### src/rtl/uart_pkg.sv
// Shared UART definitions for the word-level TX and RX paths.
// Line levels, transmitter states and baud-rate derivation.
package uart_pkg;

    typedef enum logic [2:0] {
        IDLE,
        CHK_CTS,
        START,
        DATA,
        STOP
    } tx_state_t;

    localparam logic UART_IDLE  = 1'b1;
    localparam logic UART_START = 1'b0;

    function automatic int clks_per_bit(input int freq, input int baud);
        return freq / baud;
    endfunction

endpackage

### src/rtl/uart_baud_gen.sv
// Bit-period counter: ticks on the last clock of each bit.
// Held at zero while clear is high so a frame starts aligned.
module uart_baud_gen
    import uart_pkg::*;
#(
    parameter int CLKS_PER_BIT = 10
) (
    input  logic clock,
    input  logic reset,
    input  logic clear,
    output logic bit_tick
);

    localparam int CW = (CLKS_PER_BIT > 2) ? $clog2(CLKS_PER_BIT) : 1;
    localparam logic [CW-1:0] LAST = CW'(CLKS_PER_BIT - 1);

    logic [CW-1:0] cnt;

    // Count 0..CLKS_PER_BIT-1, reloading at every bit boundary.
    always_ff @(posedge clock or negedge reset) begin
        if (!reset) begin
            cnt <= '0;
        end else if (clear || cnt == LAST) begin
            cnt <= '0;
        end else begin
            cnt <= cnt + 1'b1;
        end
    end

    assign bit_tick = !clear && (cnt == LAST);

endmodule

### src/rtl/uart_word_tx.sv
// Word-wide 8N1 transmitter, LSB byte first, with per-byte CTS gating.
// All outputs are registered; the FSM owns the line and handshake.
module uart_word_tx
    import uart_pkg::*;
#(
    parameter int DATA_WIDTH = 32,
    parameter int BYTE_WIDTH = 8,
    parameter int CLOCK_FREQ = 200_000_000,
    parameter int BAUD_RATE  = 115200
) (
    input  logic                  clock,
    input  logic                  reset,
    input  logic [DATA_WIDTH-1:0] word_data,
    input  logic                  word_valid,
    output logic                  word_ready,
    input  logic                  cts,
    output logic                  sig_out,
    output logic                  busy,
    output logic                  tx_done
);

    localparam int CLKS_PER_BIT   = clks_per_bit(CLOCK_FREQ, BAUD_RATE);
    localparam int BYTES_PER_WORD = DATA_WIDTH / BYTE_WIDTH;
    localparam int BTW = (BYTE_WIDTH > 2) ? $clog2(BYTE_WIDTH) : 1;
    localparam int BCW = (BYTES_PER_WORD > 2) ? $clog2(BYTES_PER_WORD) : 1;
    localparam logic [BTW-1:0] LAST_BIT  = BTW'(BYTE_WIDTH - 1);
    localparam logic [BCW-1:0] LAST_BYTE = BCW'(BYTES_PER_WORD - 1);

    if (CLKS_PER_BIT < 2) begin : g_bad_baud
        $error("uart_word_tx: CLKS_PER_BIT must be at least 2");
    end
    if (DATA_WIDTH % BYTE_WIDTH != 0) begin : g_bad_width
        $error("uart_word_tx: DATA_WIDTH must be a multiple of BYTE_WIDTH");
    end

    tx_state_t             state;
    logic [DATA_WIDTH-1:0] shreg;
    logic [BTW-1:0]        bit_cnt;
    logic [BCW-1:0]        byte_cnt;
    logic                  bit_tick;
    logic                  baud_clear;

    assign baud_clear = (state == IDLE) || (state == CHK_CTS);

    uart_baud_gen #(
        .CLKS_PER_BIT(CLKS_PER_BIT)
    ) u_baud (
        .clock   (clock),
        .reset   (reset),
        .clear   (baud_clear),
        .bit_tick(bit_tick)
    );

    // Frame sequencer: handshake, CTS gate, start/data/stop per byte.
    always_ff @(posedge clock or negedge reset) begin
        if (!reset) begin
            state      <= IDLE;
            shreg      <= '0;
            bit_cnt    <= '0;
            byte_cnt   <= '0;
            sig_out    <= UART_IDLE;
            word_ready <= 1'b0;
            busy       <= 1'b0;
            tx_done    <= 1'b0;
        end else begin
            tx_done <= 1'b0;
            unique case (state)
                IDLE: begin
                    if (word_valid && word_ready) begin
                        shreg      <= word_data;
                        byte_cnt   <= '0;
                        word_ready <= 1'b0;
                        busy       <= 1'b1;
                        state      <= CHK_CTS;
                    end else begin
                        word_ready <= 1'b1;
                    end
                end
                CHK_CTS: begin
                    sig_out <= UART_IDLE;
                    if (cts) begin
                        sig_out <= UART_START;
                        state   <= START;
                    end
                end
                START: begin
                    if (bit_tick) begin
                        bit_cnt <= '0;
                        sig_out <= shreg[0];
                        shreg   <= shreg >> 1;
                        state   <= DATA;
                    end
                end
                DATA: begin
                    if (bit_tick) begin
                        if (bit_cnt == LAST_BIT) begin
                            sig_out <= UART_IDLE;
                            state   <= STOP;
                        end else begin
                            bit_cnt <= bit_cnt + 1'b1;
                            sig_out <= shreg[0];
                            shreg   <= shreg >> 1;
                        end
                    end
                end
                STOP: begin
                    if (bit_tick) begin
                        if (byte_cnt == LAST_BYTE) begin
                            tx_done    <= 1'b1;
                            word_ready <= 1'b1;
                            busy       <= 1'b0;
                            state      <= IDLE;
                        end else begin
                            byte_cnt <= byte_cnt + 1'b1;
                            state    <= CHK_CTS;
                        end
                    end
                end
                default: state <= IDLE;
            endcase
        end
    end

endmodule

### config.mk
export PLATFORM = ihp-sg13g2
export DESIGN_NAME = uart_word_tx
export DESIGN_NICKNAME = d
export VERILOG_FILES = /design/src/rtl/uart_pkg.sv /design/src/rtl/uart_baud_gen.sv /design/src/rtl/uart_word_tx.sv
export SDC_FILE = /design/constraint.sdc
export NUM_CORES = 1
export LEC_CHECK = 0
export BUFFER_PORTS_ARGS = -buffer_cell sg13g2_buf_2
export CAP_MARGIN = 20
export CORE_ASPECT_RATIO = 0.8
export CORE_UTILIZATION = 62
export CTS_CLUSTER_DIAMETER = 120
export DETAILED_ROUTE_END_ITERATION = 12
export GPL_TIMING_DRIVEN = 0
export PLACE_DENSITY = 0.87
export SYNTH_ARGS = -nofsm -noshare
export SYNTH_HDL_FRONTEND = slang
export SYNTH_HIERARCHICAL = 1
export SYNTH_SLANG_ARGS = --single-unit
### constraint.sdc
create_clock -name clock -period 2.8 [get_ports clock]
set_clock_uncertainty 0.2 [all_clocks]
set_input_delay 0.56 -clock clock [delete_from_list [all_inputs] [get_ports clock]]
set_output_delay 0.56 -clock clock [all_outputs]
set_load 0.03 [all_outputs]
==> results of run 1 <==
[kinds of logic after synthesis]
kind of cell / Yosys count / share of synthesized area
multiplexers: 63 / 0.226
XOR/XNOR: 10 / 0.0287
buffers and inverters: 21 / 0.0471
AND/OR/NAND/NOR: 65 / 0.118
AO/OA/AOI/OAI: 23 / 0.0463
flip-flops: 55 / 0.534
[worst reg2reg max path, stage delays in order, from the launching register on]
cell      delay [ns]
dfrbpq_1        0.19
buf_8           0.08
buf_2           0.09
buf_1           0.17
buf_1           0.16
buf_1           0.20
nor2_1          0.27
nor2_2          0.18
and2_1          0.12
buf_8           0.08
a21oi_2         0.19
buf_8           0.14
buf_1           0.21
mux2_1          0.22
[final cells by class]
class | count | area (µm²)
clock inverters | 1 | 5.44
multi-input cells | 161 | 2120
repair buffers | 57 | 484
inverters | 9 | 49.0
fillers | 319 | 1910
flip-flops and latches | 55 | 2690
clock buffers | 9 | 131
plain buffers | 12 | 189
[how the worst min path moves through the flow]
stage                  startpoint  depth (start not counted)             to  slack (ns)
CTS                 u_baud/cnt[0]                          1  u_baud/cnt[0]        0.11
global placement    u_baud/cnt[0]                          1  u_baud/cnt[0]        0.09
detailed placement  u_baud/cnt[0]                          1  u_baud/cnt[0]        0.09
floorplan           u_baud/cnt[0]                          1  u_baud/cnt[0]        0.07
global route        u_baud/cnt[0]                          1  u_baud/cnt[0]        0.13
finish              u_baud/cnt[0]                          1  u_baud/cnt[0]        0.11
[metal layers]
layer / global-route usage / routed length [µm] / up-vias
Metal1: - / - / 1003
Metal2: 0.170 / 4250 / 821
Metal3: 0.118 / 3470 / 38
Metal4: 0.00200 / 204 / 4
Metal5: 0 / 41 / -
[registers in the layout (all words and copies together), names as in the netlist]
register / cells
shreg: 32
u_baud/cnt: 11
bit_cnt: 3
state: 3
byte_cnt: 2
busy: 1
sig_out: 1
tx_done: 1
word_ready: 1
[power groups by stage]
stage	logic [mW]	clock network, mW	registers (mW)
final	0.638	0.281	1.53
after global routing	0.694	0.315	1.55
after CTS	0.640	0.285	1.53
after detailed placement	0.634	0	1.55
after global placement	0.593	0	1.54
after floorplan	0.500	0	1.52
[placed cells by master, fill, tap and decap left out]
cell type / count
nor2b_1: 3
xor2_1: 4
inv_1: 10
buf_8: 6
dfrbpq_1: 55
buf_4: 9
nor4_1: 3
a21oi_1: 10
and2_1: 1
nand4_1: 1
or2_1: 1
nand2_1: 14
nor2_1: 12
nor4_2: 1
nor3_1: 4
nand3_1: 10
and3_1: 2
nor2b_2: 1
or3_2: 1
a21o_1: 3
buf_1: 22
buf_2: 41
a22oi_1: 5
nand2b_1: 2
xnor2_1: 6
mux2_1: 63
o21ai_1: 4
nor2_2: 8
and4_1: 1
a21oi_2: 1
[what timing repair did]
action / 4_1_cts / 5_1_grt
setup buffers: 0 / 0
resized for setup: 0 / 1
setup endpoints to repair: 0 / 24
hold buffers: 0 / 0
==> results_tabular.tex, run 1 <==
\begin{tabular}{lr}
\hline
Metric & Value \\
\hline
\multicolumn{2}{l}{\textbf{Placed design}} \\
Count of buffers from port buffering & 39 \\
RePlAce Congestion & around 0.47 \\
Total placed instance area & 5530 µm² \\
Worst slack, placed & roughly 0.15 ns \\
Post-DP HPWL & 6220 µm \\
Cells after DPL & a little under 300 \\
\multicolumn{2}{l}{\textbf{Worst setup path}} \\
Element type at the critical path start & flop \\
Register-to-register setup slack & about 0.18 ns \\
Launching point of the worst reg2reg path & state[1] \\
Dominant delay contributor by cell family on the critical path & buffers and inverters \\
Setup crit end kind & flop \\
Standard cell with the maximum stage delay on the critical path & nor2\_1 \\
Worst path depth & 13 \\
Critical path buffers and inverters & 8 \\
Critical path data required time & 2.71 ns \\
Delay contributed by the slowest stage of the critical path & between 0.2 and 0.3 ns \\
Signal arrival time at the worst endpoint & about 2.5 ns \\
Largest fanout on the critical path & 8 \\
Worst reg2reg path depth & 13 \\
Start-to-end type of the worst setup path & reg2reg \\
Reg-to-reg critical path endpoint & shreg[17] \\
Most frequent CP cell & buf\_1 \\
Worst setup path endpoint & shreg[17] \\
Cell chain of the critical path & buf\_8 > buf\_2 > buf\_1 > buf\_1 > buf\_1 > nor2\_1 > nor2\_2 > and2\_1 > buf\_8 > a21oi\_2 > buf\_8 > buf\_1 > mux2\_1 \\
Launch point of the worst path & state[1] \\
\multicolumn{2}{l}{\textbf{Synth}} \\
Seq/Total Area, Yosys & 0.534 \\
Summed instance area of the synthesized netlist & 5050 µm² \\
Post-synthesis net count & $\sim$270 \\
Most used standard cells in the synthesized netlist & mux2\_1, dfrbpq\_1, nand2\_1 \\
Instance count of the mapped netlist & between 200 and 250 \\
Mapped Avg Cell Area & between 20 and 25 µm² \\
Top cells by area, synth & dfrbpq\_1, mux2\_1, buf\_8 \\
Cell variety after synth & 29 \\
Top\_reg\_cell synth & dfrbpq\_1 \\
Top-area cell type share of the netlist area & 0.534 \\
Most area-hungry cell type in the Yosys netlist & dfrbpq\_1 \\
Warning count from the yosys run & 4 \\
Synth Register Bits & 55 \\
Top-count cell post-synth & mux2\_1 \\
\multicolumn{2}{l}{\textbf{Timing}} \\
Final setup TNS & 0 ns \\
Total of endpoints with negative setup slack in the final report & 0 \\
Worst-case hold slack & approximately 0.11 ns \\
Pins Over Slew Limit & 0 \\
Final WS setup & between 0.15 and 0.2 ns \\
Final cycle utilization of the critical path & 0.935 \\
Slew headroom & 0.891 \\
Achievable Freq & 382 MHz \\
Hold Violations, Final & 0 \\
Minimum clock period & approximately 2.6 ns \\
Tightest Pin Transition & between 0.2 and 0.3 ns \\
Pins over their fanout limit & 0 \\
\multicolumn{2}{l}{\textbf{Clock network}} \\
Sinks on the clock net & 55 \\
Clock-pin slew on the worst setup and hold paths & about 0.050 ns \\
Number of buffers inserted during clock tree synthesis & 9 \\
Worst-Skew Late Latency & 0.23 ns \\
Root buffer selected by CTS & buf\_4 \\
Maximum clock insertion buffer count & 2 \\
TritonCTS clock tree & built \\
H-tree levels & 3 \\
\multicolumn{2}{l}{\textbf{GRT}} \\
Pin count of the biggest net entering global routing & 9 \\
GR Overflow Total & 0 \\
All-Layer GR Usage & 0.0713 \\
Initial antenna violation count & 0 \\
Vias in the first global route & slightly above 2000 \\
Global-route wire length before repair & $\sim$13000 µm \\
\multicolumn{2}{l}{\textbf{Floorplan}} \\
Die width & roughly 140 µm \\
Number of cell rows & 20 \\
Die Y-Extent & around 120 µm \\
Placeable Area & 7580 µm² \\
Count of inserted tapcells & 0 \\
I/O pin count & 40 \\
Die outline area & between 15000 and 20000 µm² \\
Initial standard-cell utilization of the core & 0.666 \\
\multicolumn{2}{l}{\textbf{Power}} \\
Power density over the cells & 432 nW/µm² \\
Portion of total power attributed to the clock network & 0.115 \\
Sw frac & 0.208 \\
Peak supply drop & around 2 mV \\
Leakage power figure & about 160 nW \\
Net switching power & between 0.5 and 0.6 mW \\
Post-layout power & $\sim$2.4 mW \\
Logic pwr share & 0.260 \\
Internal power component & 1.94 mW \\
Sequential group share of total power & 0.625 \\
\multicolumn{2}{l}{\textbf{Finish}} \\
Share of final-layout standard cells stronger than drive strength 1 & 0.224 \\
Final Instance Area & between 5000 and 6000 µm² \\
Total inserted antenna cells & 0 \\
Area growth from synthesis to layout & 12.4\% \\
Non-filler cells, final & just over 300 \\
Utilization of the core after routing & 0.748 \\
Net count reported at finish & around 340 \\
\multicolumn{2}{l}{\textbf{Min path}} \\
Hold/Removal Path Class & reg2reg \\
\multicolumn{2}{l}{\textbf{Run status}} \\
Status & finished clean \\
\multicolumn{2}{l}{\textbf{Route}} \\
DRT iter0 DRCs & approximately 120 \\
Number of vias per cell after detailed routing & 6.14 \\
Vias after detailed routing & $\sim$1900 \\
Final antenna-violating net count & 0 \\
Total wirelength of the detailed-routed design & between 7000 and 8000 µm \\
Total iterations of the first detailed-routing run & 4 \\
Drt drc & 0 \\
Detailed-route wire length per cell & around 26 µm \\
\multicolumn{2}{l}{\textbf{Job}} \\
Number of max-capacitance violations reported & 0 \\
\hline
\end{tabular}
(Power assumes the default switching activity.)
==> run 2, diff against run 1 <==
--- a/config.mk
+++ b/config.mk
@@ -8,11 +8,11 @@
 export BUFFER_PORTS_ARGS = -buffer_cell sg13g2_buf_2
 export CAP_MARGIN = 20
 export CORE_ASPECT_RATIO = 0.8
-export CORE_UTILIZATION = 62
+export CORE_UTILIZATION = 52
 export CTS_CLUSTER_DIAMETER = 120
 export DETAILED_ROUTE_END_ITERATION = 12
 export GPL_TIMING_DRIVEN = 0
-export PLACE_DENSITY = 0.87
+export PLACE_DENSITY = 0.78
 export SYNTH_ARGS = -nofsm -noshare
 export SYNTH_HDL_FRONTEND = slang
 export SYNTH_HIERARCHICAL = 1
==> constraint.sdc (replaced) <==
create_clock -name clock -period 2.4 [get_ports clock]
set_clock_uncertainty 0.2 [all_clocks]
set_input_delay 0.48 -clock clock [delete_from_list [all_inputs] [get_ports clock]]
set_output_delay 0.48 -clock clock [all_outputs]
set_load 0.03 [all_outputs]
==> results_tabular.tex, run 2 (same netlist as run 1, synthesis figures left out) <==
\begin{tabular}{lr}
\hline
Metric & Value \\
\hline
\multicolumn{2}{l}{\textbf{Floorplan}} \\
Die Y-Extent & 123 µm \\
Die outline area & around 18000 µm² \\
I/O pin count & 40 \\
Number of cell rows & 22 \\
Placeable Area & approximately 9100 µm² \\
Die width & about 150 µm \\
Count of inserted tapcells & 0 \\
Initial standard-cell utilization of the core & 0.555 \\
\multicolumn{2}{l}{\textbf{Clock network}} \\
Root buffer selected by CTS & buf\_4 \\
H-tree levels & 3 \\
TritonCTS clock tree & built \\
Maximum clock insertion buffer count & 2 \\
Sinks on the clock net & 55 \\
Clock-pin slew on the worst setup and hold paths & 0.05 ns \\
Worst-Skew Late Latency & between 0.2 and 0.25 ns \\
Number of buffers inserted during clock tree synthesis & 9 \\
CTS hold repair buffers & 0 \\
\multicolumn{2}{l}{\textbf{GRT}} \\
Metal4 global-route usage & 0 \\
GRT Metal3 Usage & 0.0993 \\
Metal2 Resource Use GR & 0.157 \\
GR Overflow Total & 0 \\
GR peak layer & Metal2 \\
Global-route wire length before repair & roughly 13000 µm \\
Pin count of the biggest net entering global routing & 9 \\
Initial antenna violation count & 0 \\
All-Layer GR Usage & 0.0623 \\
Vias in the first global route & a little over 2000 \\
\multicolumn{2}{l}{\textbf{Placed design}} \\
RePlAce Congestion & $\sim$0.46 \\
Count of buffers from port buffering & 39 \\
Cells after DPL & 294 \\
Worst slack, placed & -0.269 ns \\
Post-DP HPWL & just over 6000 µm \\
\multicolumn{2}{l}{\textbf{Finish}} \\
Register containing the most flip-flops in the final layout & shreg \\
Registers with the most flip-flops & shreg x32, u\_baud/cnt x11 \\
Share of final-layout standard cells stronger than drive strength 1 & 0.242 \\
Non-filler cells, final & between 300 and 400 \\
Number of flip-flops under the largest register name & 32 \\
Area growth from synthesis to layout & 12.9\% \\
Most common library cell in the layout ignoring fill and taps & mux2\_1 \\
Top library cells by usage in the layout, fill and taps aside & mux2\_1, dfrbpq\_1, buf\_2 \\
Total inserted antenna cells & 0 \\
Net count reported at finish & between 300 and 400 \\
\multicolumn{2}{l}{\textbf{Route}} \\
Number of vias per cell after detailed routing & $\sim$6.0 \\
Final antenna-violating net count & 0 \\
Detailed-route wire length per cell & $\sim$26 µm \\
Drt drc & 0 \\
Vias after detailed routing & 1839 \\
Total iterations of the first detailed-routing run & 4 \\
DRT iter0 DRCs & 90 \\
Total wirelength of the detailed-routed design & approximately 7900 µm \\
\multicolumn{2}{l}{\textbf{Power}} \\
Leakage power figure & $\sim$250 nW \\
Peak supply drop & 10.0 mV \\
Post-layout power & roughly 2.9 mW \\
Power density over the cells & 501 nW/µm² \\
\multicolumn{2}{l}{\textbf{Timing}} \\
Total of endpoints with negative setup slack in the final report & 0 \\
Setup repair after global routing missed its margin & false \\
Final cycle utilization of the critical path & 0.919 \\
Final WS setup & between 0.15 and 0.2 ns \\
Hold Violations, Final & 0 \\
Pins Over Slew Limit & 0 \\
Achievable Freq & 453 MHz \\
Slew headroom & 0.888 \\
Tightest Pin Transition & 0.282 ns \\
Pins over their fanout limit & 0 \\
Minimum clock period & between 2 and 2.5 ns \\
Worst-case hold slack & $\sim$0.11 ns \\
\multicolumn{2}{l}{\textbf{Worst setup path}} \\
Standard cell with the maximum stage delay on the critical path & mux2\_1 \\
Signal arrival time at the worst endpoint & around 2.1 ns \\
Critical path data required time & around 2.3 ns \\
Delay contributed by the slowest stage of the critical path & 0.20 ns \\
Most frequent CP cell & buf\_2 \\
Critical path buffers and inverters & 8 \\
Setup crit end kind & flop \\
Largest fanout on the critical path & 8 \\
Dominant delay contributor by cell family on the critical path & buffers and inverters \\
Cell chain of the critical path & buf\_8 > buf\_2 > buf\_2 > buf\_1 > buf\_2 > nor2\_2 > nor2\_2 > and2\_1 > buf\_8 > a21oi\_2 > buf\_8 > buf\_2 > mux2\_1 \\
Worst reg2reg path depth & 13 \\
Worst path depth & 13 \\
Element type at the critical path start & flop \\
Start-to-end type of the worst setup path & reg2reg \\
\multicolumn{2}{l}{\textbf{Run status}} \\
Status & finished clean \\
\multicolumn{2}{l}{\textbf{Min path}} \\
Hold/Removal Path Class & reg2reg \\
Worst hold path stage count & 1 \\
\multicolumn{2}{l}{\textbf{Job}} \\
Number of max-capacitance violations reported & 0 \\
\hline
\end{tabular}
## run 2: worst register-to-register path: stages, from the launching register on
cell,delay (ns)
dfrbpq_1,0.19
buf_8,0.08
buf_2,0.09
buf_2,0.13
buf_1,0.11
buf_2,0.14
nor2_2,0.16
nor2_2,0.14
and2_1,0.12
buf_8,0.09
a21oi_2,0.16
buf_8,0.14
buf_2,0.16
mux2_1,0.20
## run 2: path summary, 6_finish.rpt
check / start / slack, ns / end
max: state[1] / 0.19 / shreg[5]
min: u_baud/cnt[0] / 0.11 / u_baud/cnt[0]
max reg2reg: state[1] / 0.19 / shreg[5]
min reg2reg: u_baud/cnt[0] / 0.11 / u_baud/cnt[0]
max in group asynchronous: reset / 1.10 / shreg[23]
min in group asynchronous: reset / 0.36 / u_baud/cnt[1]
## run 2: routing by layer
layer | share of wire | routed length (µm)
Metal2 | 0.56 | 4440
Metal3 | 0.43 | 3410
Metal4 | 0.0071 | 56
Metal5 | 0 | 0
## run 2: layout make-up
type / count / area [µm²]
flip-flops and latches: 55 / 2690
plain buffers: 12 / 189
multi-input cells: 161 / 2120
inverters: 9 / 49.0
clock inverters: 1 / 5.44
clock buffers: 9 / 131
repair buffers: 59 / 508
fillers: 458 / 3400
## run 2: repair_timing
item / CTS / global route
setup buffers: 0 / 2
gates cloned: 0 / 0
pin swaps: 0 / 1
resized for setup: 4 / 3
endpoints found under the setup margin: 26 / 24
## run 2: metrics by stage
step,area [µm²],TNS [ns],utilization
after floorplan,5050,0,-
after global placement,5400,0,0.594
after detailed placement,5530,-5.36,0.608
after CTS,5680,0,0.624
after global routing,5700,0,0.626
final,5700,0,0.626
## run 2: where the power goes
group	switching, mW	internal, mW
combinational	0.287	0.458
sequential	0.111	1.67
clock	0.187	0.140
total	0.585	2.27
==> run 3, diff against run 2 <==
--- a/config.mk
+++ b/config.mk
@@ -8,11 +8,12 @@
 export BUFFER_PORTS_ARGS = -buffer_cell sg13g2_buf_2
 export CAP_MARGIN = 20
 export CORE_ASPECT_RATIO = 0.8
-export CORE_UTILIZATION = 52
+export CORE_UTILIZATION = 53
+export CTS_BUF_LIST = sg13g2_buf_8
 export CTS_CLUSTER_DIAMETER = 120
 export DETAILED_ROUTE_END_ITERATION = 12
 export GPL_TIMING_DRIVEN = 0
-export PLACE_DENSITY = 0.78
+export PLACE_DENSITY = 0.79
 export SYNTH_ARGS = -nofsm -noshare
 export SYNTH_HDL_FRONTEND = slang
 export SYNTH_HIERARCHICAL = 1
==> results_tabular.tex, run 3 (same netlist as run 1, synthesis figures left out) <==
\begin{tabular}{lr}
\hline
Metric & Value \\
\hline
\multicolumn{2}{l}{\textbf{Floorplan}} \\
I/O pin count & 40 \\
Count of inserted tapcells & 0 \\
Initial standard-cell utilization of the core & 0.560 \\
Die Y-Extent & about 120 µm \\
Die outline area & 17600 µm² \\
Number of cell rows & 22 \\
Die width & $\sim$140 µm \\
Placeable Area & 9020 µm² \\
\multicolumn{2}{l}{\textbf{Clock network}} \\
Worst-Skew Late Latency & between 0.15 and 0.2 ns \\
Number of buffers inserted during clock tree synthesis & 9 \\
Root buffer selected by CTS & buf\_8 \\
Sinks on the clock net & 55 \\
TritonCTS clock tree & built \\
CTS hold repair buffers & 0 \\
Clock-pin slew on the worst setup and hold paths & $\sim$0.030 ns \\
Maximum clock insertion buffer count & 2 \\
H-tree levels & 3 \\
\multicolumn{2}{l}{\textbf{Worst setup path}} \\
Element type at the critical path start & flop \\
Register-to-register setup slack & about 0.14 ns \\
Launching point of the worst reg2reg path & state[1] \\
Largest fanout on the critical path & 8 \\
Start-to-end type of the worst setup path & reg2reg \\
Reg-to-reg critical path endpoint & shreg[19] \\
Setup crit end kind & flop \\
Delay contributed by the slowest stage of the critical path & $\sim$0.20 ns \\
Signal arrival time at the worst endpoint & between 2 and 2.5 ns \\
Worst reg2reg path depth & 13 \\
Standard cell with the maximum stage delay on the critical path & a21oi\_2 \\
Cell chain of the critical path & buf\_8 > buf\_2 > buf\_1 > buf\_1 > buf\_2 > nor2\_2 > nor2\_2 > and2\_1 > buf\_8 > a21oi\_2 > buf\_8 > buf\_2 > mux2\_1 \\
Critical path data required time & approximately 2.3 ns \\
\multicolumn{2}{l}{\textbf{Finish}} \\
Register containing the most flip-flops in the final layout & shreg \\
Top library cells by usage in the layout, fill and taps aside & mux2\_1, dfrbpq\_1, buf\_2 \\
Total inserted antenna cells & 0 \\
Number of filler cells placed in the layout & just over 400 \\
Share of final-layout standard cells stronger than drive strength 1 & 0.239 \\
Number of flip-flops under the largest register name & 32 \\
Final Instance Area & a little under 6000 µm² \\
Non-filler cells, final & between 300 and 400 \\
Most common library cell in the layout ignoring fill and taps & mux2\_1 \\
Registers with the most flip-flops & shreg x32, u\_baud/cnt x11 \\
Area growth from synthesis to layout & 14.3\% \\
Net count reported at finish & between 300 and 400 \\
\multicolumn{2}{l}{\textbf{Run status}} \\
Status & finished clean \\
\multicolumn{2}{l}{\textbf{Timing}} \\
Tightest Pin Transition & 0.287 ns \\
Achievable Freq & 443 MHz \\
Slew headroom & 0.886 \\
Hold Violations, Final & 0 \\
Setup repair after global routing missed its margin & false \\
Minimum clock period & between 2 and 2.5 ns \\
Final cycle utilization of the critical path & 0.941 \\
Pins Over Slew Limit & 0 \\
Pins over their fanout limit & 0 \\
Total of endpoints with negative setup slack in the final report & 0 \\
\multicolumn{2}{l}{\textbf{Route}} \\
DRT iter0 DRCs & roughly 100 \\
Final antenna-violating net count & 0 \\
Drt drc & 0 \\
Total iterations of the first detailed-routing run & 4 \\
Vias after detailed routing & 1869 \\
Total wirelength of the detailed-routed design & $\sim$7800 µm \\
Number of vias per cell after detailed routing & 6.13 \\
Detailed-route wire length per cell & between 20 and 30 µm \\
\multicolumn{2}{l}{\textbf{Placed design}} \\
Total placed instance area & 5540 µm² \\
RePlAce Congestion & about 0.47 \\
Count of buffers from port buffering & 39 \\
Cells after DPL & 295 \\
Post-DP HPWL & between 6000 and 7000 µm \\
\multicolumn{2}{l}{\textbf{GRT}} \\
Initial antenna violation count & 0 \\
Global-route wire length before repair & around 13000 µm \\
Pin count of the biggest net entering global routing & 9 \\
All-Layer GR Usage & 0.0639 \\
GR Overflow Total & 0 \\
Vias in the first global route & 2012 \\
\multicolumn{2}{l}{\textbf{Power}} \\
Peak supply drop & $\sim$3.4 mV \\
Power density over the cells & between 500 and 600 nW/µm² \\
Leakage power figure & between 200 and 250 nW \\
\multicolumn{2}{l}{\textbf{Min path}} \\
Startpoint of the most critical hold path & u\_baud/cnt[0] \\
Worst hold path stage count & 1 \\
Hold/Removal Path Class & reg2reg \\
Hold endpoint & u\_baud/cnt[0] \\
\multicolumn{2}{l}{\textbf{Job}} \\
Number of max-capacitance violations reported & 0 \\
\hline
\end{tabular}
==> run 3: cell types whose count changed in the layout (fill, tap and decap cells not counted), sizes merged <==
cell | previous run | this run
buf | 80 | 79
==> run 3: worst max path at each step <==
stage,endpoint,slack [ns],start,cells after the start
after floorplan,shreg[0],0.57,state[1],10
after global placement,shreg[3],0.28,state[1],10
after detailed placement,shreg[19],-0.19,state[1],13
after CTS,shreg[19],0.05,state[1],13
after global routing,shreg[19],0.006,state[1],13
final,shreg[19],0.14,state[1],13
==> run 3: timing repair <==
action,4_1_cts,5_1_grt
gates resized for setup,3,3
endpoints found under the setup margin,24,24
hold endpoints to repair,0,0
setup buffers,0,0
==> run 3: power by group <==
group	internal [mW]	switching, mW
clock	0.277	0.208
sequential	1.68	0.117
combinational	0.456	0.281
total	2.41	0.606
==> run 3: cell type report <==
cell class	count	area [µm²]	area share
Sequential cell	55	2690	0.467
Multi-Input combinational cell	161	2120	0.368
Timing Repair Buffer	58	499	0.0864
Clock buffer	9	212	0.0368
Buffer	12	189	0.0327
Inverter	9	49.0	0.00849
Clock inverter	1	5.44	0.000943
==> run 3: metal layers <==
layer   GRT usage  wire [µm]  vias to the layer above
Metal5          0          0                        -
Metal4          0         60                        0
Metal3      0.102       3470                       12
Metal2      0.163       4260                      843
Metal1          -          -                     1014
==> run 3: worst max-delay path, delay by kind of cell (launching register included) <==
kind / cells / cell delay, ns
flip-flops: 1 / 0.18
buffers and inverters: 8 / 0.98
AND/OR/NAND/NOR: 3 / 0.40
multiplexers: 1 / 0.19
AO/OA/AOI/OAI: 1 / 0.20
==> run 3: stage by stage <==
stage	power [mW]	setup TNS [ns]	hold slack (ns)	util	worst slack (ns)
detailed placement	2.54	-4.40	0.0997	0.614	-0.193
CTS	3.03	0	0.108	0.639	0.0454
global placement	2.49	0	0.0900	0.599	0.277
floorplan	2.36	0	0.0729	-	0.572
global route	3.15	0	0.121	0.640	0.00644
finish	3.02	0	0.108	0.640	0.142
